--- src/rtl/enemy_spawn_sched_pkg.sv ---
// Shared types and helpers for the enemy spawn scheduler: widths, FSM encoding and
// the rotate-to-free type selector.
package enemy_spawn_sched_pkg;

    localparam int RAND_WIDTH  = 16;
    localparam int H_DISP_LEN  = 10;
    localparam int ENEMY_TYPES = 3;

    typedef enum logic [1:0] {
        SPAWN_IDLE = 2'd0,
        SPAWN_WAIT = 2'd1,
        SPAWN_PICK = 2'd2,
        SPAWN_REQ  = 2'd3
    } spawn_state_t;

    // One-hot of the first free type starting at 'first' and walking upward modulo
    // ENEMY_TYPES; all zeros when every type is already on screen.
    function automatic logic [ENEMY_TYPES-1:0] rotate_to_free(
        input logic [1:0]             first,
        input logic [ENEMY_TYPES-1:0] alive
    );
        logic [ENEMY_TYPES-1:0] pick;
        logic [1:0]             k;
        pick = '0;
        for (int i = ENEMY_TYPES - 1; i >= 0; i--) begin
            k = 2'((int'(first) + i) % ENEMY_TYPES);
            if (!alive[k]) begin
                pick = ENEMY_TYPES'(1) << k;
            end
        end
        return pick;
    endfunction

endpackage

--- src/rtl/enemy_spawn_sched_vsync_tick.sv ---
// Brings the asynchronous vsync into the run clock domain and emits a one-cycle
// frame tick on its rising edge; reusable by any frame-driven block.
module enemy_spawn_sched_vsync_tick (
    input  logic clk_run,
    input  logic rst,
    input  logic v_sync_i,
    output logic frame_tick_o
);

    logic sync1_reg;
    logic sync2_reg;
    logic prev_reg;

    always_ff @(posedge clk_run or negedge rst) begin
        if (!rst) begin
            sync1_reg    <= 1'b0;
            sync2_reg    <= 1'b0;
            prev_reg     <= 1'b0;
            frame_tick_o <= 1'b0;
        end else begin
            sync1_reg    <= v_sync_i;
            sync2_reg    <= sync1_reg;
            prev_reg     <= sync2_reg;
            frame_tick_o <= sync2_reg & ~prev_reg;
        end
    end

endmodule

--- src/rtl/enemy_spawn_sched.sv ---
// Spawn scheduler for the three enemy types: frame-counted attempts, weighted type draw
// with rotate-to-free, held one-hot request with X position, and a spawn-driven ramp.
module enemy_spawn_sched
    import enemy_spawn_sched_pkg::*;
#(
    parameter int INTERVAL_INIT = 60,
    parameter int INTERVAL_MIN  = 15,
    parameter int INTERVAL_DEC  = 5,
    parameter int RAMP_STEP     = 8,
    parameter int W1_TH         = 128,
    parameter int W2_TH         = 208,
    parameter int ACK_TIMEOUT   = 4,
    parameter int X_MAX         = 440
) (
    input  logic                   clk_run,
    input  logic                   rst,
    input  logic                   en_i,
    input  logic [RAND_WIDTH-1:0]  rand_i,
    input  logic                   v_sync_i,
    input  logic [ENEMY_TYPES-1:0] alive_i,
    input  logic [ENEMY_TYPES-1:0] spawn_ack_i,
    output logic [ENEMY_TYPES-1:0] spawn_req_o,
    output logic [H_DISP_LEN-1:0]  spawn_x_o,
    output logic [3:0]             level_o
);

    if (INTERVAL_INIT > 255 || INTERVAL_MIN < 1 || INTERVAL_INIT < INTERVAL_MIN ||
        INTERVAL_DEC > 255 || RAMP_STEP < 1 || RAMP_STEP > 255 ||
        ACK_TIMEOUT < 1 || ACK_TIMEOUT > 255 || W1_TH > W2_TH || W2_TH > 256 ||
        X_MAX + 1 >= 2 ** H_DISP_LEN || RAND_WIDTH <= H_DISP_LEN || RAND_WIDTH < 8) begin : g_param_check
        $error("enemy_spawn_sched: parameter does not fit the 8-bit counters or X width");
    end

    localparam logic [7:0] INTERVAL_INIT_L = 8'(INTERVAL_INIT);
    localparam logic [7:0] INTERVAL_MIN_L  = 8'(INTERVAL_MIN);
    localparam logic [7:0] INTERVAL_DEC_L  = 8'(INTERVAL_DEC);
    localparam logic [8:0] FLOOR_EDGE      = 9'(INTERVAL_MIN + INTERVAL_DEC);
    localparam logic [7:0] RAMP_STEP_L     = 8'(RAMP_STEP);
    localparam logic [7:0] ACK_TIMEOUT_L   = 8'(ACK_TIMEOUT);
    localparam logic [8:0] W1_L            = 9'(W1_TH);
    localparam logic [8:0] W2_L            = 9'(W2_TH);
    localparam logic [H_DISP_LEN-1:0] X_MAX_L  = H_DISP_LEN'(X_MAX);
    localparam logic [H_DISP_LEN-1:0] X_WRAP_L = H_DISP_LEN'(X_MAX + 1);

    spawn_state_t           state_reg;
    logic [7:0]             interval_reg;
    logic [7:0]             frame_cnt_reg;
    logic [7:0]             spawn_cnt_reg;
    logic [7:0]             timeout_cnt_reg;

    logic                   frame_tick;
    logic [1:0]             draw_t;
    logic [ENEMY_TYPES-1:0] free_onehot;
    logic [H_DISP_LEN-1:0]  raw_x;
    logic [H_DISP_LEN-1:0]  wrap_x;
    logic [H_DISP_LEN-1:0]  clamp_x;
    logic [7:0]             interval_dec;
    logic                   ack_hit;
    logic                   unused_rand;

    enemy_spawn_sched_vsync_tick u_vsync_tick (
        .clk_run      (clk_run),
        .rst          (rst),
        .v_sync_i     (v_sync_i),
        .frame_tick_o (frame_tick)
    );

    assign draw_t = ({1'b0, rand_i[7:0]} < W1_L) ? 2'd0 :
                    ({1'b0, rand_i[7:0]} < W2_L) ? 2'd1 : 2'd2;
    assign free_onehot = rotate_to_free(draw_t, alive_i);

    // Out-of-range X wraps once past the right edge; anything still too large pins to X_MAX.
    assign raw_x   = rand_i[H_DISP_LEN-1:0];
    assign wrap_x  = raw_x - X_WRAP_L;
    assign clamp_x = (raw_x <= X_MAX_L) ? raw_x : ((wrap_x > X_MAX_L) ? X_MAX_L : wrap_x);

    assign interval_dec = ({1'b0, interval_reg} >= FLOOR_EDGE) ? (interval_reg - INTERVAL_DEC_L)
                                                               : INTERVAL_MIN_L;
    // The request is one-hot, so masking with it ignores acks from other types.
    assign ack_hit     = |(spawn_ack_i & spawn_req_o);
    assign unused_rand = ^rand_i[RAND_WIDTH-1:H_DISP_LEN];

    always_ff @(posedge clk_run or negedge rst) begin
        if (!rst) begin
            state_reg       <= SPAWN_IDLE;
            interval_reg    <= INTERVAL_INIT_L;
            frame_cnt_reg   <= '0;
            spawn_cnt_reg   <= '0;
            timeout_cnt_reg <= '0;
            spawn_req_o     <= '0;
            spawn_x_o       <= '0;
            level_o         <= '0;
        end else if (!en_i) begin
            // Pause: drop any request but keep the difficulty state.
            state_reg       <= SPAWN_IDLE;
            frame_cnt_reg   <= '0;
            timeout_cnt_reg <= '0;
            spawn_req_o     <= '0;
            spawn_x_o       <= '0;
        end else begin
            case (state_reg)
                SPAWN_IDLE: begin
                    state_reg     <= SPAWN_WAIT;
                    frame_cnt_reg <= '0;
                end
                SPAWN_WAIT: begin
                    if (frame_tick) begin
                        if (frame_cnt_reg + 8'd1 == interval_reg) begin
                            state_reg     <= SPAWN_PICK;
                            frame_cnt_reg <= '0;
                        end else begin
                            frame_cnt_reg <= frame_cnt_reg + 8'd1;
                        end
                    end
                end
                SPAWN_PICK: begin
                    if (free_onehot == '0) begin
                        state_reg <= SPAWN_WAIT;
                    end else begin
                        state_reg       <= SPAWN_REQ;
                        spawn_req_o     <= free_onehot;
                        spawn_x_o       <= clamp_x;
                        timeout_cnt_reg <= '0;
                    end
                end
                SPAWN_REQ: begin
                    if (ack_hit) begin
                        state_reg   <= SPAWN_WAIT;
                        spawn_req_o <= '0;
                        if (spawn_cnt_reg + 8'd1 == RAMP_STEP_L) begin
                            spawn_cnt_reg <= '0;
                            interval_reg  <= interval_dec;
                            if (level_o != 4'hF) begin
                                level_o <= level_o + 4'd1;
                            end
                        end else begin
                            spawn_cnt_reg <= spawn_cnt_reg + 8'd1;
                        end
                    end else if (frame_tick) begin
                        if (timeout_cnt_reg + 8'd1 == ACK_TIMEOUT_L) begin
                            state_reg   <= SPAWN_WAIT;
                            spawn_req_o <= '0;
                        end else begin
                            timeout_cnt_reg <= timeout_cnt_reg + 8'd1;
                        end
                    end
                end
                default: state_reg <= SPAWN_IDLE;
            endcase
        end
    end

endmodule

--- config.mk ---
export PLATFORM = ihp-sg13g2
export DESIGN_NAME = enemy_spawn_sched
export DESIGN_NICKNAME = d
export VERILOG_FILES = /design/src/rtl/enemy_spawn_sched_pkg.sv /design/src/rtl/enemy_spawn_sched_vsync_tick.sv /design/src/rtl/enemy_spawn_sched.sv
export SDC_FILE = /design/constraint.sdc
export NUM_CORES = 1
export LEC_CHECK = 0
export ABC_AREA = 1
export BUFFER_PORTS_ARGS = -buffer_cell sg13g2_buf_2
export CAP_MARGIN = 20
export CORE_MARGIN = 22
export CORE_UTILIZATION = 45
export DETAILED_ROUTE_END_ITERATION = 16
export PLACE_DENSITY = 0.63
export REMOVE_ABC_BUFFERS = 1
export SLEW_MARGIN = 15
export SYNTH_ARGS = -nofsm -noshare
export SYNTH_HDL_FRONTEND = slang
export SYNTH_SLANG_ARGS = --single-unit
--- constraint.sdc ---
create_clock -name clk_run -period 1.4 [get_ports clk_run]
set_input_delay 0.28 -clock clk_run [delete_from_list [all_inputs] [get_ports clk_run]]
set_output_delay 0.28 -clock clk_run [all_outputs]
set_load 0.03 [all_outputs]
---- Word level (Yosys, flattened, before mapping) ----
Index checks and enable logic that the tools add are counted.
word-level totals
  bits in registers ....................... 55
  bits in read-only memories .............. 0
  latch bits .............................. 0
  output and inout bits ................... 17
  bits of input ports ..................... 26
  memories ................................ 0
  bits in writable memories ............... 0
cells by class
  equal/unequal tests ..................... 19
  shift operators ......................... 3
  add/subtract/negate cells ............... 8
  bitwise operators ....................... 3
  muxes and demuxes ....................... 42
  divide/modulo/power cells ............... 3
  reduce and logical (&&, ||, !) cells .... 11
  magnitude comparators ................... 8
  multipliers ............................. 0
operator list
  operator                                               count
  2-to-1 mux 8 bit                                       10
  modulo 32 x 3 -> 32 bit (second input constant)        2
  2-to-1 mux 10 bit                                      5
  modulo 3 x 3 -> 32 bit (second input constant)         1
  case mux 8 bit (2 select lines)                        2
  adder 8 x 1 -> 8 bit (second input constant)           3
  2-to-1 mux 3 bit                                       8
  2-to-1 mux 2 bit                                       9
  < comparator 8 bit (second input constant)             2
  inequality test 3 bit (second input constant)          4
  AND reduction 4 bit                                    3
  > comparator 10 x 9 -> 1 bit (second input constant)   1
  <= comparator 10 x 9 -> 1 bit (second input constant)  1
  AND reduction 5 bit                                    2
  subtractor 10 x 9 -> 10 bit (second input constant)    1
  < comparator 2 x 3 -> 1 bit (second input constant)    3
  left shift 1 x 2 -> 3 bit (first input constant)       3
  == test 8 x 3 -> 1 bit (second input constant)         1
  == test 8 x 4 -> 1 bit (second input constant)         1
  == test 8 bit                                          1
  >= comparator 8 x 5 -> 1 bit (second input constant)   1
  inequality test 4 bit (second input constant)          2
  case mux 2 bit (4 select lines)                        1
  subtractor 8 x 3 -> 8 bit (second input constant)      1
  21 further kinds                                       29

---- Longest topological paths before layout ----
Gate-level depths: netlist (run 1).
  depth after elaboration ................. 14
  depth in mapped cells ................... 15

---- Hierarchy ----
From an unflattened synthesis (run 1), not the netlist that was laid out.
unflattened totals
  cells, all modules ...................... 436
  area, all modules ....................... 5,873.1 um^2
by module, submodules not included
  module                        seq. area each (um^2)  area an instance (um^2)  times used  cells an instance
  enemy_spawn_sched             2,449.4                5,659.0                  1           430
  enemy_spawn_sched_vsync_tick  196.0                  214.1                    1           6

---- Worst setup path after synthesis (run 1) ----
No wires, ideal clock.
  path kind ............................... input port to flip-flop
  from .................................... in rand_i[5]
  to ...................................... reg spawn_req_o[0]
  buffers on the path ..................... 1
  slack ................................... 128 ps
  arrival ................................. 1,152 ps
  library setup time ...................... 120 ps
  data required time ...................... 1,280 ps
  stages on the path ...................... 15
  path through ............................ nor2_2 -> nor2_2 -> nor2_2 -> nand2_1 -> nand2_1 -> nand2_2 -> nand2_1 -> nand2_1 -> nor2b_1 -> nand2_1 -> nand2_2 -> nand2_2 -> buf_4 -> nand3_1 -> nand2_1
between the ends
  cells in the longest elaborated chain, start to end .. 13
  elaborated cells between the ends (all ways) .. 27
RTL lines
  item                                                                                line                         RTL
  start: declaration                                                                  enemy_spawn_sched.sv:18      input logic [RAND_WIDTH-1:0] rand_i,
  < comparator 8 bit                                                                  enemy_spawn_sched.sv:69      ({1'b0, rand_i[7:0]} < W2_L) ? 2'd1 : 2'd2;
  2-to-1 mux 2 bit                                                                    enemy_spawn_sched.sv:69
  2-to-1 mux 2 bit *                                                                  enemy_spawn_sched.sv:68      assign draw_t = ({1'b0, rand_i[7:0]} < W1_L) ? 2'd0 :
  adder 2 x 2 -> 3 bit                                                                enemy_spawn_sched_pkg.sv:26  k = 2'((int'(first) + i) % ENEMY_TYPES);
  modulo 32 x 3 -> 32 bit                                                             enemy_spawn_sched_pkg.sv:26
  binary-select mux 1 bit (select 2 bit)                                              enemy_spawn_sched_pkg.sv:27  if (!alive[k]) begin
  2-to-1 mux 1 bit (implied by the code)                                              enemy_spawn_sched_pkg.sv:27
  2-to-1 mux 3 bit (2 in a row)                                                       enemy_spawn_sched_pkg.sv:27
  2-to-1 mux 3 bit *                                                                  enemy_spawn_sched_pkg.sv:27
  zero test 3 bit or 2-to-1 mux 3 bit (tied branches)                                 enemy_spawn_sched.sv:117     if (free_onehot == '0) begin
  inequality test 3 bit (no line) or case mux 3 bit (2 select lines) (tied branches)  --
  AND reduction 4 bit (no line) or 2-to-1 mux 3 bit (tied branches)                   --
  end signal: assignment                                                              enemy_spawn_sched.sv:121     spawn_req_o <= free_onehot;
  end: declaration                                                                    enemy_spawn_sched.sv:22      output logic [ENEMY_TYPES-1:0] spawn_req_o,
Every way passes the cells marked *; elsewhere a longest branch is shown, timed or not. The select of a mux whose other input is x is not followed.
A chain may end at the register's enable or synchronous reset.

---- Worst setup path after layout (run 1) ----
  from .................................... reg timeout_cnt_reg[1]
  to ...................................... reg timeout_cnt_reg[4]
between the ends
  cells in the longest elaborated chain, start to end .. 6
  elaborated cells between the ends (all ways) .. 9
RTL lines
  item                             line                                                RTL
  start: declaration               enemy_spawn_sched.sv:49                             logic [7:0] timeout_cnt_reg;
  start signal: assignment         enemy_spawn_sched.sv:144                            timeout_cnt_reg <= timeout_cnt_reg + 8'd1;
  adder 8 x 1 -> 8 bit *           enemy_spawn_sched.sv:140, enemy_spawn_sched.sv:144
  2-to-1 mux 8 bit                 enemy_spawn_sched.sv:140                            if (timeout_cnt_reg + 8'd1 == ACK_TIMEOUT_L) begin
  2-to-1 mux 8 bit                 enemy_spawn_sched.sv:139                            end else if (frame_tick) begin
  2-to-1 mux 8 bit                 enemy_spawn_sched.sv:127                            if (ack_hit) begin
  case mux 8 bit (2 select lines)  enemy_spawn_sched.sv:101                            case (state_reg)
  2-to-1 mux 8 bit                 enemy_spawn_sched.sv:93                             end else if (!en_i) begin
Marks and branches as above.

==> results of run 1 <==
==> final cells by class <==
cell class / instances / share of cell area [%]
clock buffer: 9 / 1.86
clock inverter: 2 / 0.155
inverter: 57 / 4.58
multi-input combinational: 319 / 41.2
sequential: 54 / 37.8
tie: 1 / 0.103
timing repair buffer: 123 / 14.2
==> power by group through the flow <==
stage	sequential [uW]	combinational (uW)	clock, uW
4_1_cts	2300	632	593
6_report	2300	672	563
3_3_place_gp	2320	616	0
3_5_place_dp	2320	632	0
2_1_floorplan	2350	339	0
5_1_grt	2310	752	649
==> cell families after synthesis <==
logic type | synth area share [%]
other | 0.124
DFF | 45.2
and+or+nand+nor | 35.3
AOI/OAI and AO/OA | 8.03
muxes | 0.310
xor gates and xnor gates | 4.96
buffers and inverters | 6.11
==> worst max path at each step <==
| stage | slack, ps | start | to | cells past startpoint |
|---|---|---|---|---|
| final | 20 | timeout_cnt_reg[1] | timeout_cnt_reg[4] | 10 |
| after global routing | -70 | frame_cnt_reg[0] | frame_cnt_reg[2] | 8 |
| after CTS | 20 | timeout_cnt_reg[2] | timeout_cnt_reg[5] | 10 |
| after detailed placement | -130 | rand_i[7] | timeout_cnt_reg[4] | 14 |
| after global placement | -60 | rand_i[7] | spawn_x_o[2] | 14 |
| after floorplan | 30 | timeout_cnt_reg[0] | timeout_cnt_reg[0] | 10 |
==> layer usage <==
metal   share of wire [%]  vias to the layer above  track usage [%]
Metal5                  0                        -                0
Metal4                1.7                        0                0
Metal3                 44                       47             9.73
Metal2                 55                     1286             14.2
Metal1                  -                     1693                -
==> worst reg2reg max path, delay by kind of cell (launching register included) <==
kind	cells	stage delay, ps
AO/OA/AOI/OAI	1	140
XOR/XNOR	1	150
buffers and inverters	1	160
flip-flops	1	210
AND/OR/NAND/NOR	7	600
==> per-stage QoR <==
stage	total power [uW]	setup TNS, ps
after floorplan	2690	0
after global placement	2940	-918
after detailed placement	2950	-2250
after CTS	3520	0
after global routing	3710	-596
final	3530	0
==> cells in the final DEF (no fill, tap or decap) <==
master,instances
nand2_1,109
buf_1,80
inv_1,53
dfrbpq_1,48
buf_2,41
nand3_1,40
o21ai_1,27
nor2_1,26
nand2_2,19
xnor2_1,17
nand2b_1,15
a21oi_1,13
nor3_1,10
nor2_2,10
buf_4,9
nor2b_1,7
inv_2,6
dfrbpq_2,6
a22oi_1,4
nor3_2,3
a21oi_2,3
nand4_1,3
xor2_1,3
nand3b_1,2
nor4_1,2
and2_1,2
a21o_1,2
buf_8,2
nor2b_2,1
mux2_1,1
tielo,1
==> repair_timing <==
action                     in CTS  in global routing
gates resized for setup         1                 21
setup endpoints to repair       1                 28
pin swaps                       0                 35
setup buffers                   0                 17
==> impl_metrics.yaml, run 1 <==
setup_path:
  setup.worst_path.start_class: "register"
  max_stage_delay_ps: 210
  worstPathArrival_ps: 1500
  rr_worst_depth: 10
  endpoint_kind: "register"
  worst_r2r_endpoint: "timeout_cnt_reg[4]"
  critPathRequiredTime_ps: 1520
  critical_path_buf_inv_count: 1
  worst_path_most_repeated_cell: "nand3_1"
  cp_top_family: "simple AND/OR/NAND/NOR gates"
  timing.critical_path.cells: "nand2_2, nor3_2, nand3_1, xnor2_1, nor2_2, and2_1, o21ai_1, buf_2, nand3_1, nand2_1"
  r2r_slack_ps: 20
  r2r-start: "timeout_cnt_reg[1]"
  critPathMaxFanout: 8
  path_class: "reg2reg"
  slowest_stage: "dfrbpq_2"
clocking:
  path_clk_slew_ps: 50
  cts_htree_levels: 3
  clk_latency_ps: 240
  cts_tree: "done"
  clockBufferDepth: 2
  cts_buffers: 9
  cts_root_buf: "buf_4"
  hold_buffers: 0
  clock-sinks: 54
global_routing:
  gr-usage-all-layers_pct: 5.86
  antenna_found_initial: 0
  grt_pass1_wl_um: 17100
  grt_max_degree: 9
  grt_pass1_vias: 3105
  grt-ovfl-total: 0
routing:
  num_vias: 3026
  routed_wl_um: 10300
  wl_metal2_um: 5610
  vias_per_cell: 5.36
  drt-pass1-iter-count: 4
  drt_iter0_drc: 136
  drc: 0
  wl_metal4_um: 170
  post_drt_wl_per_cell_um: 18.2
  dr_wl_metal3_um: 4510
  antenna_left: 0
logic_synthesis:
  ys_top_cells_by_count: "117 x nand2_1, 54 x dfrbpq_1, 51 x inv_1"
  yosys.area.top_type_share_pct: 45.2
  synth_area_leaders: "dfrbpq_1 45%, nand2_1 15%, nand3_1 6.2%"
  synth_area_sq_um: 5850
  yosysSeqAreaShare_pct: 45.2
  synth_most_common_cell: "nand2_1"
  ys_ff_latch: 54
  ys_warn_count: 1
  yosysUniqueCellTypes: 28
  synth_flop_cell: "dfrbpq_1"
  syn_avg_cell_area_sq_um: 13.5
  synth_cells: 434
  synth_top_area_cell: "dfrbpq_1"
outcome:
  outcome: "finished clean"
worst_hold_path:
  hold-path-endpoint: "u_vsync_tick.sync1_reg"
  min_path_type: "in2reg"
  min-delay-start: "v_sync_i"
  worstHoldPathCells: 1
layout:
  largest_reg_flops: 9
  multi_input_area_sq_um: 2890
  area_growth_pct: 19.9
  fillers: 747
  drive_gt1_share_pct: 17.7
  design_area_sq_um: 7020
  antenna_cells: 0
  seq_area_sq_um: 2660
  top_register: "spawn_x_o"
  final_cells: 565
  final_nets: 591
  postLayoutCoreUtil_pct: 56.3
pwr:
  peakVddDrop_mv: 12.1
  seqPwrFrac_pct: 65.1
  clkPwrFrac_pct: 15.9
  p_sw_share_pct: 22.7
  internal_power_uw: 2730
  power_frac_comb_pct: 19.0
  power.switching_uw: 803
  power.leakage_uw: 0.363
  power_density_nw_per_um2: 503
sta:
  rsz0062_at_grt: "true"
  drv_slew: 0
  fin_crit_sh_pct: 98.6
  finClkSkew_ps: 7.48
  hold_viol: 0
  worstMarginPinSlew_ps: 235
  finalCriticalPeriod_ps: 1380
  timing.fmax_mhz: 724
  drv_fanout: 0
  setup_viol: 0
  hold_ws_ps: 129
  slew_headroom_pct: 90.6
  worst_slack_ps: 19.3
floorplan:
  die_y_um: 158
  ios: 43
  fp.dieW_um: 158
  core_area_sq_um: 12500
  initial_core_util_pct: 46.9
  row_count: 29
  die_area_sq_um: 25000
  n_tap_cell: 0
place:
  portBuffers: 35
  placed_cells: 537
  place_area_sq_um: 6680
  place_ws_ps: -133
  hpwl_um: 7980
  gp_congestion: 0.510
run:
  max_cap_viol_count: 0
No activity file was read; power rests on OpenSTA's default activity.
==> run 2: changes to the inputs <==
==> constraint.sdc (replaced) <==
create_clock -name clk_run -period 1.3 [get_ports clk_run]
set_input_delay 0.26 -clock clk_run [delete_from_list [all_inputs] [get_ports clk_run]]
set_output_delay 0.26 -clock clk_run [all_outputs]
set_load 0.03 [all_outputs]
==> impl_metrics.yaml, run 2 (synthesis results as in run 1) <==
layout:
  drive_gt1_share_pct: 21.5
  final_cell_mix: "110 x buf_1, 97 x nand2_1, 49 x inv_1, 49 x buf_2, 46 x dfrbpq_1"
  seq_area_sq_um: 2660
  area_growth_pct: 26.6
  fillers: 703
  top_register: "spawn_x_o"
  final_nets: 631
  multi_input_area_sq_um: 2950
  final_cells: 605
  mostFrequentLayoutCell: "buf_1"
  postLayoutCoreUtil_pct: 59.4
  largest_reg_flops: 9
  antenna_cells: 0
worst_hold_path:
  min_path_type: "in2reg"
  min-delay-start: "v_sync_i"
sta:
  finalCriticalPeriod_ps: 1400
  final.setup.tns_ps: -707
  setup_viol: 18
  drv_slew: 0
  hold_viol: 0
  drv_fanout: 0
  hold_ws_ps: 119
  finClkSkew_ps: 8.93
  fin_crit_sh_pct: 108
  slew_headroom_pct: 91.1
  timing.fmax_mhz: 714
  worstMarginPinSlew_ps: 224
  rsz0062_at_grt: "true"
  worst_slack_ps: -101
setup_path:
  critPathRequiredTime_ps: 1420
  critPathMaxFanout: 3
  path_class: "reg2reg"
  r2r-start: "frame_cnt_reg[1]"
  crit_start: "frame_cnt_reg[1]"
  worstPathArrival_ps: 1520
  endpoint_kind: "register"
  setup.worst_path.start_class: "register"
clocking:
  clockBufferDepth: 2
  cts_htree_levels: 3
  cts_buffers: 9
  clock-sinks: 54
  hold_buffers: 0
  clk_latency_ps: 230
  path_clk_slew_ps: 60
  cts_tree: "done"
  cts_root_buf: "buf_4"
routing:
  num_vias: 3130
  post_drt_wl_per_cell_um: 17.7
  antenna_left: 0
  routed_wl_um: 10700
  vias_per_cell: 5.17
  drc: 0
  drt-pass1-iter-count: 4
  drt_iter0_drc: 84
pwr:
  internal_power_uw: 2980
  power_density_nw_per_um2: 523
  peakVddDrop_mv: 6.33
  p_sw_share_pct: 23.1
  clkPwrFrac_pct: 15.6
  power_frac_comb_pct: 20.8
  seqPwrFrac_pct: 63.6
  power.switching_uw: 896
  power.leakage_uw: 0.348
outcome:
  outcome: "finished with violations"
  violations: "negative setup slack"
global_routing:
  grt_pass1_wl_um: 16900
  grt_max_degree: 9
  antenna_found_initial: 0
  gr-usage-all-layers_pct: 5.85
  grt_pass1_vias: 3026
  grt-ovfl-total: 0
floorplan:
  fp.dieW_um: 158
  die_area_sq_um: 25000
  initial_core_util_pct: 46.9
  row_count: 29
  n_tap_cell: 0
  core_area_sq_um: 12500
  ios: 43
  die_y_um: 158
run:
  max_cap_viol_count: 0
place:
  hpwl_um: 8280
  gp_congestion: 0.508
  portBuffers: 35
  placed_cells: 571
## run 2: critical path: stages, from the launching register on
cell      delay (ps)
dfrbpq_2         200
nand3_1          130
nor2_2           120
nand4_1          120
buf_2            110
xnor2_1          130
xnor2_1          130
nand2_2           80
buf_1             90
a21oi_2          100
nand2_2           60
nand2_1           30
## run 2: power by group through the flow
stage	logic (uW)	registers, uW	clock network [uW]
6_report	806	2470	604
5_1_grt	892	2470	686
4_1_cts	753	2460	630
3_5_place_dp	723	2490	0
3_3_place_gp	710	2490	0
2_1_floorplan	365	2530	0
## run 2: area by class of cell
class / instances / area share, %
Timing Repair Buffer: 163 / 17.8
Sequential cell: 54 / 35.9
Inverter: 57 / 4.48
Multi-Input combinational cell: 319 / 39.8
Clock buffer: 9 / 1.76
Clock inverter: 2 / 0.147
Tie cell: 1 / 0.0980
## run 2: metrics by stage
stage / power [uW] / instance area (sq um) / worst slack [ps]
floorplan: 2900 / 5820 / -70.6
global placement: 3200 / 6930 / -146
detailed placement: 3210 / 6930 / -183
CTS: 3840 / 7160 / -18.8
global route: 4050 / 7410 / -190
finish: 3880 / 7410 / -101
## run 2: worst paths after layout
kind | end | slack, ps | cells after the start
min reg2reg | u_vsync_tick.sync2_reg | 200 | 0
min | u_vsync_tick.sync1_reg | 120 | 1
min in group asynchronous | spawn_x_o[4] | 270 | 1
max in group asynchronous | timeout_cnt_reg[4] | 690 | 3
max | state_reg[1] | -100 | 11
max reg2reg | state_reg[1] | -100 | 11
## run 2: routing by layer
layer | share of wire [%] | routed length [um] | track usage [%]
Metal2 | 57 | 6080 | 15.0
Metal3 | 41 | 4360 | 9.07
Metal4 | 2.5 | 273 | 0
Metal5 | 0.24 | 26 | 0
## run 2: timing repair
| item | CTS | global route |
|---|---|---|
| setup endpoints to repair | 20 | 39 |
| pin swaps | 10 | 40 |
| setup buffers | 7 | 17 |
| resized for setup | 13 | 36 |
==> run 3: changes to the inputs <==
--- a/config.mk
+++ b/config.mk
@@ -5,13 +5,13 @@
 export SDC_FILE = /design/constraint.sdc
 export NUM_CORES = 1
 export LEC_CHECK = 0
-export ABC_AREA = 1
 export BUFFER_PORTS_ARGS = -buffer_cell sg13g2_buf_2
 export CAP_MARGIN = 20
+export CORE_ASPECT_RATIO = 0.8
 export CORE_MARGIN = 22
 export CORE_UTILIZATION = 45
 export DETAILED_ROUTE_END_ITERATION = 16
-export PLACE_DENSITY = 0.63
+export PLACE_DENSITY = 0.64
 export REMOVE_ABC_BUFFERS = 1
 export SLEW_MARGIN = 15
 export SYNTH_ARGS = -nofsm -noshare
==> impl_metrics.yaml, run 3 <==
sta:
  slew_headroom_pct: 90.7
  rsz0062_at_grt: "true"
  worst_slack_ps: -23.1
  timing.fmax_mhz: 756
  finClkSkew_ps: 3.84
  finalCriticalPeriod_ps: 1320
  drv_fanout: 0
  worstMarginPinSlew_ps: 234
  fin_crit_sh_pct: 102
  drv_slew: 0
  hold_viol: 0
  final.setup.tns_ps: -98.7
  setup_viol: 8
layout:
  top_register: "spawn_x_o"
  drive_gt1_share_pct: 16.2
  largest_reg_flops: 9
  mostFrequentLayoutCell: "buf_1"
  seq_area_sq_um: 2650
  multi_input_area_sq_um: 2900
  final_cell_mix: "55 x buf_1, 49 x dfrbpq_1, 41 x buf_2"
  area_growth_pct: 18.3
  fillers: 696
  final_nets: 494
  antenna_cells: 0
clocking:
  cts_htree_levels: 3
  path_clk_slew_ps: 50
  cts_tree: "done"
  clockBufferDepth: 2
  cts_buffers: 9
  clock-sinks: 54
  clk_latency_ps: 240
  cts_root_buf: "buf_4"
  hold_buffers: 0
routing:
  drc: 0
  drt_iter0_drc: 155
  drt-pass1-iter-count: 4
  vias_per_cell: 6.08
  post_drt_wl_per_cell_um: 22.5
  wl_metal2_um: 5760
  wl_metal4_um: 123
  num_vias: 2845
  routed_wl_um: 10500
  dr_wl_metal3_um: 4640
  antenna_left: 0
setup_path:
  worstPathArrival_ps: 1450
  setup.worst_path.start_class: "register"
  slowest_stage: "dfrbpq_2"
  timing.critical_path.cells: "and3_2, nand3_1, mux2_1, a221oi_1, buf_2, buf_8, a22oi_1, a21o_1"
  endpoint_kind: "register"
  critPathRequiredTime_ps: 1430
  max_stage_delay_ps: 200
  critPathMaxFanout: 5
  path_class: "reg2reg"
pwr:
  power_density_nw_per_um2: 453
  power.leakage_uw: 0.383
  power.total_uw: 3030
  peakVddDrop_mv: 9.46
logic_synthesis:
  synth_flop_cell: "dfrbpq_1"
  synth_cells: 363
  ys_top_cells_by_count: "54 x dfrbpq_1, 30 x nor2_1, 28 x nand2_1"
  synth_top_area_cell: "dfrbpq_1"
  yosysSeqAreaShare_pct: 46.7
  ys_warn_count: 1
  ys_ff_latch: 54
  yosysUniqueCellTypes: 31
  synth_area_sq_um: 5660
  synth_area_leaders: "dfrbpq_1 47%, a21oi_1 4.3%, o21ai_1 4.2%"
  syn_avg_cell_area_sq_um: 15.6
  synth_most_common_cell: "dfrbpq_1"
  yosys.area.top_type_share_pct: 46.7
place:
  hpwl_um: 8200
  portBuffers: 35
  gp_congestion: 0.502
global_routing:
  gr-usage-all-layers_pct: 5.93
  grt_max_degree: 9
  grt-ovfl-total: 0
  use_metal4_pct: 0
  antenna_found_initial: 0
  use_metal3_pct: 9.77
  grt_pass1_wl_um: 17200
  gr-usage-metal2_pct: 14.5
  grt_pass1_vias: 2986
  grt.busiest_layer: "Metal2"
floorplan:
  die_area_sq_um: 24400
  initial_core_util_pct: 46.0
  die_y_um: 144
  fp.dieW_um: 169
  n_tap_cell: 0
  ios: 43
  row_count: 26
  core_area_sq_um: 12300
outcome:
  violations: "negative setup slack"
  outcome: "finished with violations"
run:
  max_cap_viol_count: 0
worst_hold_path:
  min_path_type: "in2reg"
run 3: through the flow:
stage	setup WS, ps	instances	util, %	area (sq um)	hold WS (ps)
finish	-23.1	468	54.4	6700	109
global route	-110	468	54.4	6700	75.6
CTS	-48.7	464	53.5	6590	88.5
detailed placement	-79.1	448	51.9	6390	187
global placement	-10.4	448	51.9	6390	187
floorplan	-169	354	-	5590	184
run 3: cell type report:
type                       instances  share of cell area (%)
sequential                        54                    39.6
multi-input combinational        284                    43.3
inverter                          15                    1.22
timing repair buffer             103                    13.6
tie                                1                   0.108
clock buffer                       9                    1.95
clock inverter                     2                   0.163
run 3: final timing paths:
path / startpoint / slack, ps / cells past startpoint / endpoint
worst min register to register: u_vsync_tick.sync1_reg / 200 / 0 / u_vsync_tick.sync2_reg
max in group asynchronous: rst / 630 / 3 / spawn_cnt_reg[0]
worst max register to register: frame_cnt_reg[0] / -20 / 8 / frame_cnt_reg[3]
min in group asynchronous: rst / 390 / 2 / level_o[3]
worst max-delay path: frame_cnt_reg[0] / -20 / 8 / frame_cnt_reg[3]
worst min-delay path: v_sync_i / 110 / 1 / u_vsync_tick.sync1_reg
run 3: what timing repair did:
| action | 4_1_cts | 5_1_grt |
|---|---|---|
| setup buffers | 5 | 4 |
| cloned | 0 | 0 |
| resized for setup | 2 | 15 |
| setup endpoints to repair | 10 | 25 |
| pin swaps | 9 | 8 |
run 3: per-layer routing:
layer	up-vias	share of wire [%]
Metal1	1547	-
Metal5	-	0
Metal2	1255	55
Metal3	43	44
Metal4	0	1.2
run 3: cells by family (layout without fill, tap and decap cells):
logic type	after synthesis	count (layout)	share of synthesized area (%)
flops	54	54	46.7
compound gates	89	89	16.3
buf+inv	24	129	2.66
simple gates	175	175	28.5
other cells	1	1	0.128
xor+xnor	12	12	3.08
mux	8	8	2.57
run 3: where the power goes:
part	switching (uW)	internal, uW
Clock	351	260
Sequential	5.11	2250
Combinational	104	66.0
Total	461	2570
run 3: worst max-delay path, delay by kind of cell, from the launching register on:
kind	cells	cell delay, ps
compound gates	3	330
simple gates	2	300
flops	1	200
mux	1	170
buf+inv	2	230
